==> src/rtl/dmem_store_buffer.sv <==
// dmem_store_buffer: posted-write store buffer between the execute-stage data
// port and data memory. Stores retire into a circular FIFO in one cycle and
// drain to memory in the background. Loads that hit a buffered address are
// forwarded from the youngest matching entry without stalling. Loads that miss
// stall the core and are issued to memory ahead of any pending drain.
module dmem_store_buffer #(
  parameter int DEPTH = 4,
  parameter int AW    = 32,
  parameter int DW    = 32
) (
  input  logic          clk,
  input  logic          rst,
  input  logic          core_write,
  input  logic          core_read,
  input  logic [AW-1:0] core_addr,
  input  logic [DW-1:0] core_wdata,
  output logic [DW-1:0] core_rdata,
  output logic          core_stall,
  output logic          empty,
  output logic          mem_req,
  output logic          mem_we,
  output logic [AW-1:0] mem_addr,
  output logic [DW-1:0] mem_wdata,
  input  logic          mem_ready,
  input  logic [DW-1:0] mem_rdata
);

  localparam int PW = $clog2(DEPTH);
  localparam logic [PW:0]   CNT_FULL = (PW+1)'(DEPTH);
  localparam logic [PW:0]   CNT_ONE  = (PW+1)'(1);
  localparam logic [PW-1:0] PTR_ONE  = PW'(1);

  typedef enum logic [1:0] {
    IDLE  = 2'd0,
    DRAIN = 2'd1,
    LOAD  = 2'd2
  } state_t;

  logic [AW-1:0] addr_mem [DEPTH];
  logic [DW-1:0] data_mem [DEPTH];
  logic [PW-1:0] head;
  logic [PW-1:0] tail;
  logic [PW:0]   count;

  state_t        state;
  state_t        state_next;
  logic          mem_req_next;
  logic          mem_we_next;
  logic [AW-1:0] mem_addr_next;
  logic [DW-1:0] mem_wdata_next;

  logic          full;
  logic          push;
  logic          pop;
  logic          read_req;
  logic          hit;
  logic [DW-1:0] hit_data;
  logic          miss_pending;
  logic          load_done;

  // Handshake qualifiers; a simultaneous write+read is treated as a write only.
  assign full         = (count == CNT_FULL);
  assign read_req     = core_read & ~core_write;
  assign push         = core_write & ~full;
  assign pop          = (state == DRAIN) & mem_req & mem_ready;
  assign load_done    = (state == LOAD) & mem_req & mem_ready;
  assign miss_pending = read_req & ~hit;
  assign empty        = (count == '0) & (state == IDLE);

  // Forwarding search: walk oldest to youngest so the youngest match wins.
  always_comb begin
    hit      = 1'b0;
    hit_data = '0;
    for (int k = 0; k < DEPTH; k++) begin
      logic match;
      match    = ((PW+1)'(k) < count) && (addr_mem[head + PW'(k)] == core_addr);
      hit      = hit | match;
      hit_data = match ? data_mem[head + PW'(k)] : hit_data;
    end
  end

  // Core-side response: forwarded data, completed read data, otherwise zero.
  always_comb begin
    core_stall = (core_write & full) | (miss_pending & ~load_done);
    if (read_req && hit) begin
      core_rdata = hit_data;
    end else if (load_done) begin
      core_rdata = mem_rdata;
    end else begin
      core_rdata = '0;
    end
  end

  // Entry storage: capture address and data at the tail on an accepted store.
  always_ff @(posedge clk) begin
    if (push) begin
      addr_mem[tail] <= core_addr;
      data_mem[tail] <= core_wdata;
    end
  end

  // Pointer and occupancy bookkeeping; enqueue and pop may coincide.
  always_ff @(posedge clk) begin
    if (rst) begin
      head  <= '0;
      tail  <= '0;
      count <= '0;
    end else begin
      if (push) tail <= tail + PTR_ONE;
      if (pop)  head <= head + PTR_ONE;
      case ({push, pop})
        2'b10:   count <= count + CNT_ONE;
        2'b01:   count <= count - CNT_ONE;
        default: count <= count;
      endcase
    end
  end

  // Memory-side state and registered request outputs.
  always_ff @(posedge clk) begin
    if (rst) begin
      state     <= IDLE;
      mem_req   <= 1'b0;
      mem_we    <= 1'b0;
      mem_addr  <= '0;
      mem_wdata <= '0;
    end else begin
      state     <= state_next;
      mem_req   <= mem_req_next;
      mem_we    <= mem_we_next;
      mem_addr  <= mem_addr_next;
      mem_wdata <= mem_wdata_next;
    end
  end

  // Next-state: load misses take priority over draining; outputs hold until ready.
  always_comb begin
    state_next     = state;
    mem_req_next   = mem_req;
    mem_we_next    = mem_we;
    mem_addr_next  = mem_addr;
    mem_wdata_next = mem_wdata;
    case (state)
      IDLE: begin
        if (miss_pending) begin
          state_next     = LOAD;
          mem_req_next   = 1'b1;
          mem_we_next    = 1'b0;
          mem_addr_next  = core_addr;
          mem_wdata_next = '0;
        end else if (count != '0) begin
          state_next     = DRAIN;
          mem_req_next   = 1'b1;
          mem_we_next    = 1'b1;
          mem_addr_next  = addr_mem[head];
          mem_wdata_next = data_mem[head];
        end else begin
          state_next     = IDLE;
        end
      end
      DRAIN, LOAD: begin
        if (mem_req && mem_ready) begin
          state_next   = IDLE;
          mem_req_next = 1'b0;
        end else begin
          state_next   = state;
        end
      end
      default: begin
        state_next   = IDLE;
        mem_req_next = 1'b0;
      end
    endcase
  end

endmodule
==> config.mk <==
export PLATFORM = ihp-sg13g2
export DESIGN_NAME = dmem_store_buffer
export DESIGN_NICKNAME = d
export VERILOG_FILES = /design/src/rtl/dmem_store_buffer.sv
export SDC_FILE = /design/constraint.sdc
export NUM_CORES = 1
export LEC_CHECK = 0
export ABC_AREA = 0
export ABC_CLOCK_PERIOD_IN_PS = 2600
export BUFFER_PORTS_ARGS = -buffer_cell sg13g2_buf_2
export CAP_MARGIN = 25
export CORE_MARGIN = 35
export CORE_UTILIZATION = 35
export CTS_CLUSTER_SIZE = 7
export DETAILED_ROUTE_END_ITERATION = 8
export PLACE_DENSITY = 0.56
export SLEW_MARGIN = 25
export SYNTH_ARGS = -nofsm -noshare
export SYNTH_HDL_FRONTEND = slang
export SYNTH_SLANG_ARGS = --single-unit
==> constraint.sdc <==
create_clock -name clk -period 2.6 [get_ports clk]
set_input_delay 0.26 -clock clk [delete_from_list [all_inputs] [get_ports clk]]
set_output_delay 0.26 -clock clk [all_outputs]
set_load 0.01 [all_outputs]
==> results.ini, run 1 <==
[sta]
setup_violations=98
grt_setup_unrepaired=yes
post-route-period-util_pct=116
slew_headroom_pct=79.0
worst_slew_pin_slew_ps=527
fmax_mhz=333
drv_fanout=0
fin_ws_ps=-404
min_period_ps=3000
skew_ps=15.5
drv_slew=0
hold_viol=0

[detailed_routing]
drc=0
drt_wl_total_mm=108
wl_metal4_mm=2.92
ant_nets=0
dr_total_vias=18754
dr.pass1.iters=5
wl_metal3_mm=48.1
vias_per_cell=6.47
wl_metal2_mm=56.9
routed.top_layer=Metal5
wl_per_cell_um=37.3
drt_first_iter_violations=1051

[finish]
antenna_cells=0
mostFrequentLayoutCell=tiehi
drive_above_1_share_pct=17.7
syn_to_final_growth_pct=18.4
fillCellCount=7421
nets=3001
layout_common_cells=333 x tiehi, 329 x dfrbpq_1, 328 x mux2_1, 257 x buf_2, 237 x buf_1
finalNonFillerCells=2899

[setup_path]
path_buf_inv=6
critPathLaunchType=flop
reg2reg_to=mem_addr[18]
crit_slowest_cell=dfrbpq_2
crit_arrival_ps=2740
reg2reg_from=head[1]
worst_r2r_path_depth=21
end_kind=primary output
path_class=reg -> out
cp_top_family=buffers and inverters
cpPeakStageDelay_ps=240
r2r_setup_slack_ps=-210
critical_path_depth=15
cp_max_fo=8
path_cells=buf_16 -> buf_16 -> mux4_1 -> xnor2_1 -> nand4_1 -> nor4_2 -> buf_2 -> nand4_1 -> buf_8 -> buf_8 -> nor3_1 -> a221oi_1 -> o21ai_1 -> mux2_1 -> buf_2
endpoint=core_rdata[27]
critPathRequiredTime_ps=2340

[global_routing]
grt.overflow.total=0
grt_pass1_wl_mm=156
grt_antenna_before_repair=2
grt_max_degree=9
grt_pass1_vias=19330
grt_usage_pct=7.39

[placed_design]
dpl.hpwl_mm=86.5
place_congestion=0.532
place.port_buffers=200
placedCellCount=2798
place_ws_ps=-464

[pwr]
peakVddDrop_mv=6.91
p_leak_nw=4910
p_per_area_mw_per_mm2=372

[die]
die-height_um=428
core_mm2=0.126
ios=201
initial_core_util_pct=35.7
die_area_mm2=0.183
fp.dieW_um=428
rows=93
nWellTaps=0

[clock_network]
cts_inserted_buffers=57
clock_sinks=333
cts_tree=built
clkTransAtPathRegs_ps=20
insertion_delay_ps=290
hold_buffers=0
cts_root_buffer=buf_16
htree_levels=3
clk_path_buf_depth=3

[synthesis]
synth_cell_types=37
ys.flop_type=dfrbpq_1
synth_area_mm2=0.0448
synth_comb_area_leader=multiplexers
synth_xor_area_share_pct=3.76
ys.warnings.count=1
synth-simple-area-share_pct=12.1
yosys_register_bits=333
synth_compound_area_share_pct=5.66
ys_seq_area_share_pct=36.4
synth.avg_cell_area_um2=19.3
netlist_instances=2322
synth_mux_area_share_pct=31.4

[min_path]
hold_path.class=in -> reg
worst_hold_startpoint=rst

[outcome]
violations=negative setup slack
outcome=finished, violations left

[job]
cap_violations=0

==> registers in the layout, indices dropped and copies added (netlist names), named ones only <==
register,cells
addr_mem,128
data_mem,128
mem_addr,32
mem_wdata,32
count,3
head,2
state,2
tail,2
mem_req,1
mem_we,1
==> per-layer routing <==
metal	GRT usage, %	up-vias
Metal1	-	9459
Metal2	18.0	8853
Metal3	12.0	428
Metal4	0.0181	14
Metal5	0.0222	-
==> synthesized netlist by cell type (36+ instances only) <==
library cell	n	area share, %
nand2_1	162	2.6
a21o_1	36	1.0
mux4_1	212	18
nor3_1	50	1.0
buf_8	36	1.9
inv_1	78	0.95
o21ai_1	92	1.9
dfrbpq_1	333	36
buf_1	298	4.8
or2_1	76	1.5
and2_1	81	1.6
nor2_1	117	1.9
buf_2	60	1.2
mux2_1	329	13
xnor2_1	108	3.5
a221oi_1	71	2.3
==> repair_timing <==
item                                    CTS  global route
endpoints found under the setup margin  100           100
setup buffers                            17            26
gates resized for setup                  73            86
pin swaps                                55           119
==> per-stage QoR <==
stage | hold WS (ps) | utilization (%) | cell area [um2] | TNS (ps) | power, W
after floorplan | 282 | - | 47200 | 0 | 0.0135
after global placement | 295 | 38.7 | 48600 | -13280 | 0.0146
after detailed placement | 305 | 38.7 | 48600 | -19740 | 0.0147
after CTS | 110 | 41.4 | 51900 | -16860 | 0.0197
after global routing | 89.9 | 42.2 | 53000 | -41700 | 0.0205
final | 167 | 42.2 | 53000 | -21050 | 0.0197
==> layout make-up <==
| cell class | count | area, um2 | area share, % |
|---|---|---|---|
| repair buffers | 613 | 7320 | 13.8 |
| multi-input cells | 1481 | 23900 | 45.1 |
| tie cells | 333 | 2420 | 4.56 |
| flip-flops and latches | 333 | 16300 | 30.8 |
| inverters | 81 | 450 | 0.849 |
| clock buffers | 58 | 2610 | 4.92 |
==> worst min path at each step <==
| stage | slack, ps | endpoint | cells past startpoint |
|---|---|---|---|
| 6_report | 170 | state[0] | 2 |
| 5_1_grt | 90 | data_mem[2][16] | 2 |
| 4_1_cts | 110 | data_mem[1][24] | 2 |
| 3_5_place_dp | 300 | addr_mem[3][4] | 2 |
| 3_3_place_gp | 290 | addr_mem[3][10] | 2 |
| 2_1_floorplan | 280 | addr_mem[3][10] | 2 |
==> logic make-up after synthesis <==
group                  Yosys count
flip-flops                     333
AND/OR/NAND/NOR                603
AO/OA/AOI/OAI                  221
XOR/XNOR                       116
buffers and inverters          507
multiplexers                   541
other                            1
==> report_power, final <==
group	total, W	internal (W)	switching (W)
Sequential	0.0102	0.00904	0.00120
Clock	0.00489	0.00321	0.00168
Combinational	0.00460	0.00265	0.00194
No activity file was read; power rests on OpenSTA's default activity.
==> run 2: changes to the inputs <==
CORE_UTILIZATION = 61   (was 35)
PLACE_DENSITY = 0.87   (was 0.56)
==> run 2 against run 1 <==
The flow still finishes with violations (negative setup slack); non-clock buffer count shrank 14; critical path depth increased by 1; cell count down 0.48%; sequential share of layout area grew 0.46 points; flip-flop and latch count did not move; register-to-register slack gained 130 ps; worst setup slack worse by 31 ps; largest cell class unchanged; largest power group unchanged.
==> results.ini, run 2 (same netlist as run 1, synthesis figures left out) <==
[pwr]
peakVddDrop_mv=7.63  ; was 6.91 mV
p_leak_nw=1680  ; was 4910 nW
power.total_w=0.0195  ; was 0.0197 W
p_per_area_mw_per_mm2=374  ; was 372 mW/mm2

[detailed_routing]
drt_first_iter_violations=1606  ; was 1051
wl_metal4_mm=10.4  ; was 2.92 mm
vias_per_cell=7.11  ; was 6.47
dr_total_vias=20511  ; was 18754
ant_nets=0  ; unchanged
drc=0  ; unchanged
drt_wl_total_mm=110  ; was 108 mm
wl_metal2_mm=53.6  ; was 56.9 mm
dr.pass1.iters=5  ; unchanged
wl_metal3_mm=46.1  ; was 48.1 mm
wl_per_cell_um=38.2  ; was 37.3 um

[setup_path]
path_cells=buf_4 -> buf_16 -> mux4_1 -> xnor2_1 -> nand4_1 -> buf_2 -> nor4_2 -> buf_2 -> nand4_1 -> buf_4 -> buf_2 -> nor3_1 -> a221oi_1 -> o21ai_1 -> mux2_1 -> buf_2  ; was buf_16 -> buf_16 -> mux4_1 -> xnor2_1 -> nand4_1 -> nor4_2 -> buf_2 -> nand4_1 -> buf_8 -> buf_8 -> nor3_1 -> a221oi_1 -> o21ai_1 -> mux2_1 -> buf_2
cpPeakStageDelay_ps=250  ; was 240 ps
crit_arrival_ps=2770  ; was 2740 ps
crit_slowest_cell=mux4_1  ; was dfrbpq_2
path_common_cell=buf_2
end_kind=primary output  ; unchanged
critPathLaunchType=flop  ; unchanged
cp_max_fo=6  ; was 8
reg2reg_to=mem_addr[30]  ; was mem_addr[18]
r2r_setup_slack_ps=-80  ; was -210 ps
path_class=reg -> out  ; unchanged
critPathRequiredTime_ps=2340  ; about the same
worst_r2r_path_depth=19  ; was 21

[sta]
drv_slew=0  ; unchanged
worst_slew_pin_slew_ps=627  ; was 527 ps
fmax_mhz=330  ; was 333 MHz
drv_fanout=0  ; unchanged
slew_headroom_pct=75.0  ; was 79.0%
min_period_ps=3030  ; was 3000 ps
skew_ps=8.29  ; was 15.5 ps
setup_violations=62  ; was 98
grt_setup_unrepaired=yes  ; unchanged
hold_viol=0  ; unchanged
timing.hold.ws_ps=138  ; was 167 ps
fin_ws_ps=-434  ; was -404 ps
post-route-period-util_pct=117  ; was 116%

[placed_design]
placedCellCount=2803  ; was 2798
dpl.hpwl_mm=82.7  ; was 86.5 mm
place_area_mm2=0.0487  ; was 0.0486 mm2
place.port_buffers=200  ; unchanged
place_congestion=0.544  ; was 0.532

[finish]
antenna_cells=0  ; unchanged
fillCellCount=2712  ; was 7421
syn_to_final_growth_pct=16.7  ; was 18.4%
finalNonFillerCells=2885  ; was 2899
final_area_mm2=0.0522  ; was 0.0530 mm2
nets=2987  ; was 3001
mostFrequentLayoutCell=tiehi  ; unchanged
multi_input_area_mm2=0.0239  ; about the same
fin_util_pct=72.9  ; was 42.2%
top_regs=addr_mem (128), data_mem (128)  ; unchanged
ff_latch_area_mm2=0.0163  ; about the same
layout_common_cells=333 x tiehi, 330 x dfrbpq_1, 327 x mux2_1, 263 x buf_2, 222 x buf_1  ; was 333 x tiehi, 329 x dfrbpq_1, 328 x mux2_1, 257 x buf_2, 237 x buf_1
drive_above_1_share_pct=17.9  ; was 17.7%

[die]
ios=201  ; unchanged
die_area_mm2=0.116  ; was 0.183 mm2
nWellTaps=0  ; unchanged
initial_core_util_pct=62.5  ; was 35.7%
rows=70  ; was 93
core_mm2=0.0716  ; was 0.126 mm2
fp.dieW_um=341  ; was 428 um
die-height_um=341  ; was 428 um

[global_routing]
grt_pass1_vias=19835  ; was 19330
grt_antenna_before_repair=0  ; was 2
grt_pass1_wl_mm=158  ; was 156 mm
grt.overflow.total=0  ; unchanged
grt_usage_pct=11.6  ; was 7.39%
grt_max_degree=9  ; unchanged

[clock_network]
cts_tree=built  ; unchanged
clk_path_buf_depth=3  ; unchanged
cts_inserted_buffers=57  ; unchanged
cts_root_buffer=buf_8  ; was buf_16
htree_levels=3  ; unchanged
clkTransAtPathRegs_ps=30  ; was 20 ps
insertion_delay_ps=340  ; was 290 ps
hold_buffers=0  ; unchanged
clock_sinks=333  ; unchanged

[outcome]
outcome=finished, violations left  ; unchanged
violations=negative setup slack  ; unchanged

[min_path]
whs_path_depth=2  ; unchanged
holdPathEnd=data_mem[1][17]  ; was state[0]
worst_hold_startpoint=core_wdata[17]  ; was rst
hold_path.class=in -> reg  ; unchanged

[job]
cap_violations=0  ; unchanged

-- run 2: final cells by class --
cell class | instances | area share [%]
clock buffer | 58 | 4.62
inverter | 81 | 0.862
multi-input combinational | 1481 | 45.8
sequential | 333 | 31.2
tie | 333 | 4.63
timing repair buffer | 599 | 12.9
-- run 2: per-layer routing --
layer,vias up,share of wire [%],track usage [%]
Metal5,-,0.085,0
Metal3,1306,42,17.6
Metal2,9772,49,28.6
Metal1,9415,-,-
Metal4,18,9.4,1.25
-- run 2: worst max-delay path, delay by kind of cell, from the launching register on --
| kind | cells | cell delay [ps] |
|---|---|---|
| AO/OA/AOI/OAI | 2 | 300 |
| XOR/XNOR | 1 | 100 |
| buffers and inverters | 7 | 830 |
| flip-flops | 1 | 190 |
| multiplexers | 2 | 400 |
| AND/OR/NAND/NOR | 4 | 610 |
-- run 2: where the power goes --
part	internal [W]	switching, W
logic	0.00260	0.00201
clock network	0.00295	0.00162
registers	0.00904	0.00128
total	0.0146	0.00492
-- run 2: stage by stage --
stage | setup TNS [ps] | setup slack [ps]
2_1_floorplan | 0 | 533
3_5_place_dp | -23890 | -397
5_1_grt | -27370 | -608
4_1_cts | -13350 | -432
6_report | -14130 | -434
3_3_place_gp | -2050 | -102
-- run 2: how the worst max path moves through the flow --
stage / from / to / slack (ps) / cells after the start
5_1_grt: flop / core_rdata[9] / -610 / 17
3_3_place_gp: flop / core_rdata[4] / -100 / 16
3_5_place_dp: head[0] / core_rdata[15] / -400 / 16
6_report: flop / core_rdata[6] / -430 / 16
4_1_cts: flop / core_rdata[7] / -430 / 17
2_1_floorplan: head[0] / core_rdata[10] / 530 / 15
-- run 2: timing repair --
| item | CTS | global route |
|---|---|---|
| setup endpoints to repair | 100 | 100 |
| gates resized for setup | 58 | 59 |
| pin swaps | 66 | 87 |
| setup buffers | 13 | 15 |
==> run 3: changes to the inputs <==
CTS_BUF_LIST = sg13g2_buf_16   (was unset)
==> run 3 against run 2 <==
The flow still finishes with violations (negative setup slack); critical path depth is 1 lower; sequential power hardly changed; hold slack better by 55 ps; total power is 1.1% higher; global-route usage is 0.31 points higher; flip-flop and latch count stayed put; design area is 0.76% lower; non-clock buffer count is 15 lower; largest cell class unchanged; highest routed layer unchanged.
==> results.ini, run 3 (same netlist as run 1, synthesis figures left out) <==
[outcome]
outcome=finished, violations left  ; unchanged
violations=negative setup slack  ; unchanged

[detailed_routing]
drt_first_iter_violations=1736  ; was 1606
drc=0  ; unchanged
drt_wl_total_mm=109  ; was 110 mm
dr_total_vias=20402  ; was 20511
dr.pass1.iters=5  ; unchanged
ant_nets=0  ; unchanged
vias_per_cell=7.11  ; about the same
wl_per_cell_um=38.1  ; was 38.2 um

[die]
core_mm2=0.0716  ; unchanged
die_area_mm2=0.116  ; unchanged
rows=70  ; unchanged
nWellTaps=0  ; unchanged
fp.dieW_um=341  ; unchanged
die-height_um=341  ; unchanged
ios=201  ; unchanged
initial_core_util_pct=62.5  ; unchanged

[setup_path]
critPathLaunchType=flop  ; unchanged
path_cells=buf_2 -> buf_4 -> mux4_1 -> xnor2_1 -> nand4_1 -> nor4_2 -> buf_2 -> buf_1 -> and3_2 -> nor4_2 -> nor2b_2 -> buf_8 -> buf_16 -> mux2_1 -> buf_2  ; was buf_4 -> buf_16 -> mux4_1 -> xnor2_1 -> nand4_1 -> buf_2 -> nor4_2 -> buf_2 -> nand4_1 -> buf_4 -> buf_2 -> nor3_1 -> a221oi_1 -> o21ai_1 -> mux2_1 -> buf_2
critPathLaunch=head[1]
reg2reg_from=head[1]
crit_arrival_ps=2740  ; was 2770 ps
cpPeakStageDelay_ps=270  ; was 250 ps
path_common_cell=buf_2  ; unchanged
end_kind=primary output  ; unchanged
path_class=reg -> out  ; unchanged
reg2reg_to=mem_addr[30]  ; unchanged
critical_path_depth=15  ; was 16
cp_top_family=buffers and inverters  ; unchanged
crit_slowest_cell=nor4_2  ; was mux4_1
endpoint=core_rdata[7]  ; was core_rdata[6]
path_buf_inv=7  ; unchanged
cp_max_fo=8  ; was 6
worst_r2r_path_depth=15  ; was 19
critPathRequiredTime_ps=2340  ; about the same
r2r_setup_slack_ps=-110  ; was -80 ps

[finish]
antenna_cells=0  ; unchanged
layout_common_cells=333 x tiehi, 330 x dfrbpq_1, 328 x mux2_1, 263 x buf_2, 220 x buf_1  ; was 333 x tiehi, 330 x dfrbpq_1, 327 x mux2_1, 263 x buf_2, 222 x buf_1
final_area_mm2=0.0518  ; was 0.0522 mm2
drive_above_1_share_pct=17.1  ; was 17.9%
fillCellCount=2737  ; was 2712
multi_input_area_mm2=0.0238  ; was 0.0239 mm2
syn_to_final_growth_pct=15.8  ; was 16.7%
fin_util_pct=72.3  ; was 72.9%
nets=2972  ; was 2987
ff_latch_area_mm2=0.0163  ; unchanged
top_regs=addr_mem (128), data_mem (128)  ; unchanged
mostFrequentLayoutCell=tiehi  ; unchanged

[placed_design]
dpl.hpwl_mm=82.7  ; unchanged
place.port_buffers=200  ; unchanged
place_area_mm2=0.0487  ; unchanged
place_congestion=0.544  ; unchanged
place_ws_ps=-397  ; unchanged

[clock_network]
clk_path_buf_depth=3  ; unchanged
cts_root_buffer=buf_16  ; was buf_8
cts_inserted_buffers=57  ; unchanged
htree_levels=3  ; unchanged
clkTransAtPathRegs_ps=30  ; about the same
cts_tree=built  ; unchanged
clock_sinks=333  ; unchanged
insertion_delay_ps=280  ; was 340 ps

[job]
cap_violations=0  ; unchanged

[sta]
drv_slew=0  ; unchanged
min_period_ps=3000  ; was 3030 ps
fmax_mhz=334  ; was 330 MHz
post-route-period-util_pct=115  ; was 117%
grt_setup_unrepaired=yes  ; unchanged
fin_ws_ps=-398  ; was -434 ps
timing.hold.ws_ps=193  ; was 138 ps
skew_ps=8.51  ; was 8.29 ps
drv_fanout=0  ; unchanged
hold_viol=0  ; unchanged
worst_slew_pin_slew_ps=632  ; was 627 ps
slew_headroom_pct=74.8  ; was 75.0%
setup_violations=75  ; was 62

[global_routing]
grt.overflow.total=0  ; unchanged
grt_pass1_wl_mm=162  ; was 158 mm
grt_usage_pct=11.9  ; was 11.6%
grt_max_degree=9  ; unchanged
grt_antenna_before_repair=0  ; unchanged
grt_pass1_vias=20002  ; was 19835

[pwr]
p_leak_nw=1700  ; was 1680 nW
peakVddDrop_mv=7.53  ; was 7.63 mV
p_per_area_mw_per_mm2=381  ; was 374 mW/mm2

[min_path]
hold_path.class=in -> reg  ; unchanged

==> run 3: repair_timing <==
item                                   4_1_cts  5_1_grt
gates resized for setup                     64        6
pin swaps                                   63        4
hold buffers                                 0        0
setup endpoints to repair                  100      100
setup buffers                               10        0
endpoints found under the hold margin        0        0
==> run 3: final cells by class <==
class,instances,area share (%)
flip-flops and latches,333,31.5
clock buffers,57,4.99
repair buffers,584,12.0
multi-input cells,1481,46.0
inverters,81,0.861
clock inverters,1,0.0210
tie cells,333,4.66
==> run 3: how the worst min path moves through the flow <==
stage / startpoint / to / slack (ps) / cells after the start
after global routing: core_addr[7] / mem_addr[7] / 160 / 3
after global placement: addr_mem[3][13] / addr_mem[3][13] / 290 / 2
final: core_addr[7] / mem_addr[7] / 190 / 3
after CTS: core_addr[7] / mem_addr[7] / 140 / 3
after floorplan: addr_mem[3][10] / addr_mem[3][10] / 280 / 2
after detailed placement: addr_mem[3][20] / addr_mem[3][20] / 310 / 2
==> run 3: worst reg2reg max path, delay by kind of cell, from the launching register on <==
family,cells,stage delay [ps]
flops,1,220
compound gates,1,160
mux,1,170
buf+inv,7,930
xor+xnor,1,200
simple gates,5,860
==> run 3: per-stage QoR <==
stage	TNS [ps]	std cells	total power (W)
finish	-13710	2870	0.0197
global route	-25610	2870	0.0203
CTS	-11130	2870	0.0195
detailed placement	-23890	2803	0.0146
global placement	-2050	2800	0.0143
floorplan	0	2654	0.0135
==> run 3: routing by layer <==
layer / track usage [%] / up-vias / wire, um
Metal2: 30.0 / 9768 / 53900
Metal3: 17.6 / 1215 / 46100
Metal5: 0 / - / 83
Metal1: - / 9401 / -
Metal4: 1.19 / 18 / 9390
==> run 3: report_power, final <==
| part | internal, W | total (W) | switching (W) |
|---|---|---|---|
| combinational | 0.00256 | 0.00457 | 0.00201 |
| sequential | 0.00905 | 0.0103 | 0.00128 |
| clock | 0.00319 | 0.00484 | 0.00165 |
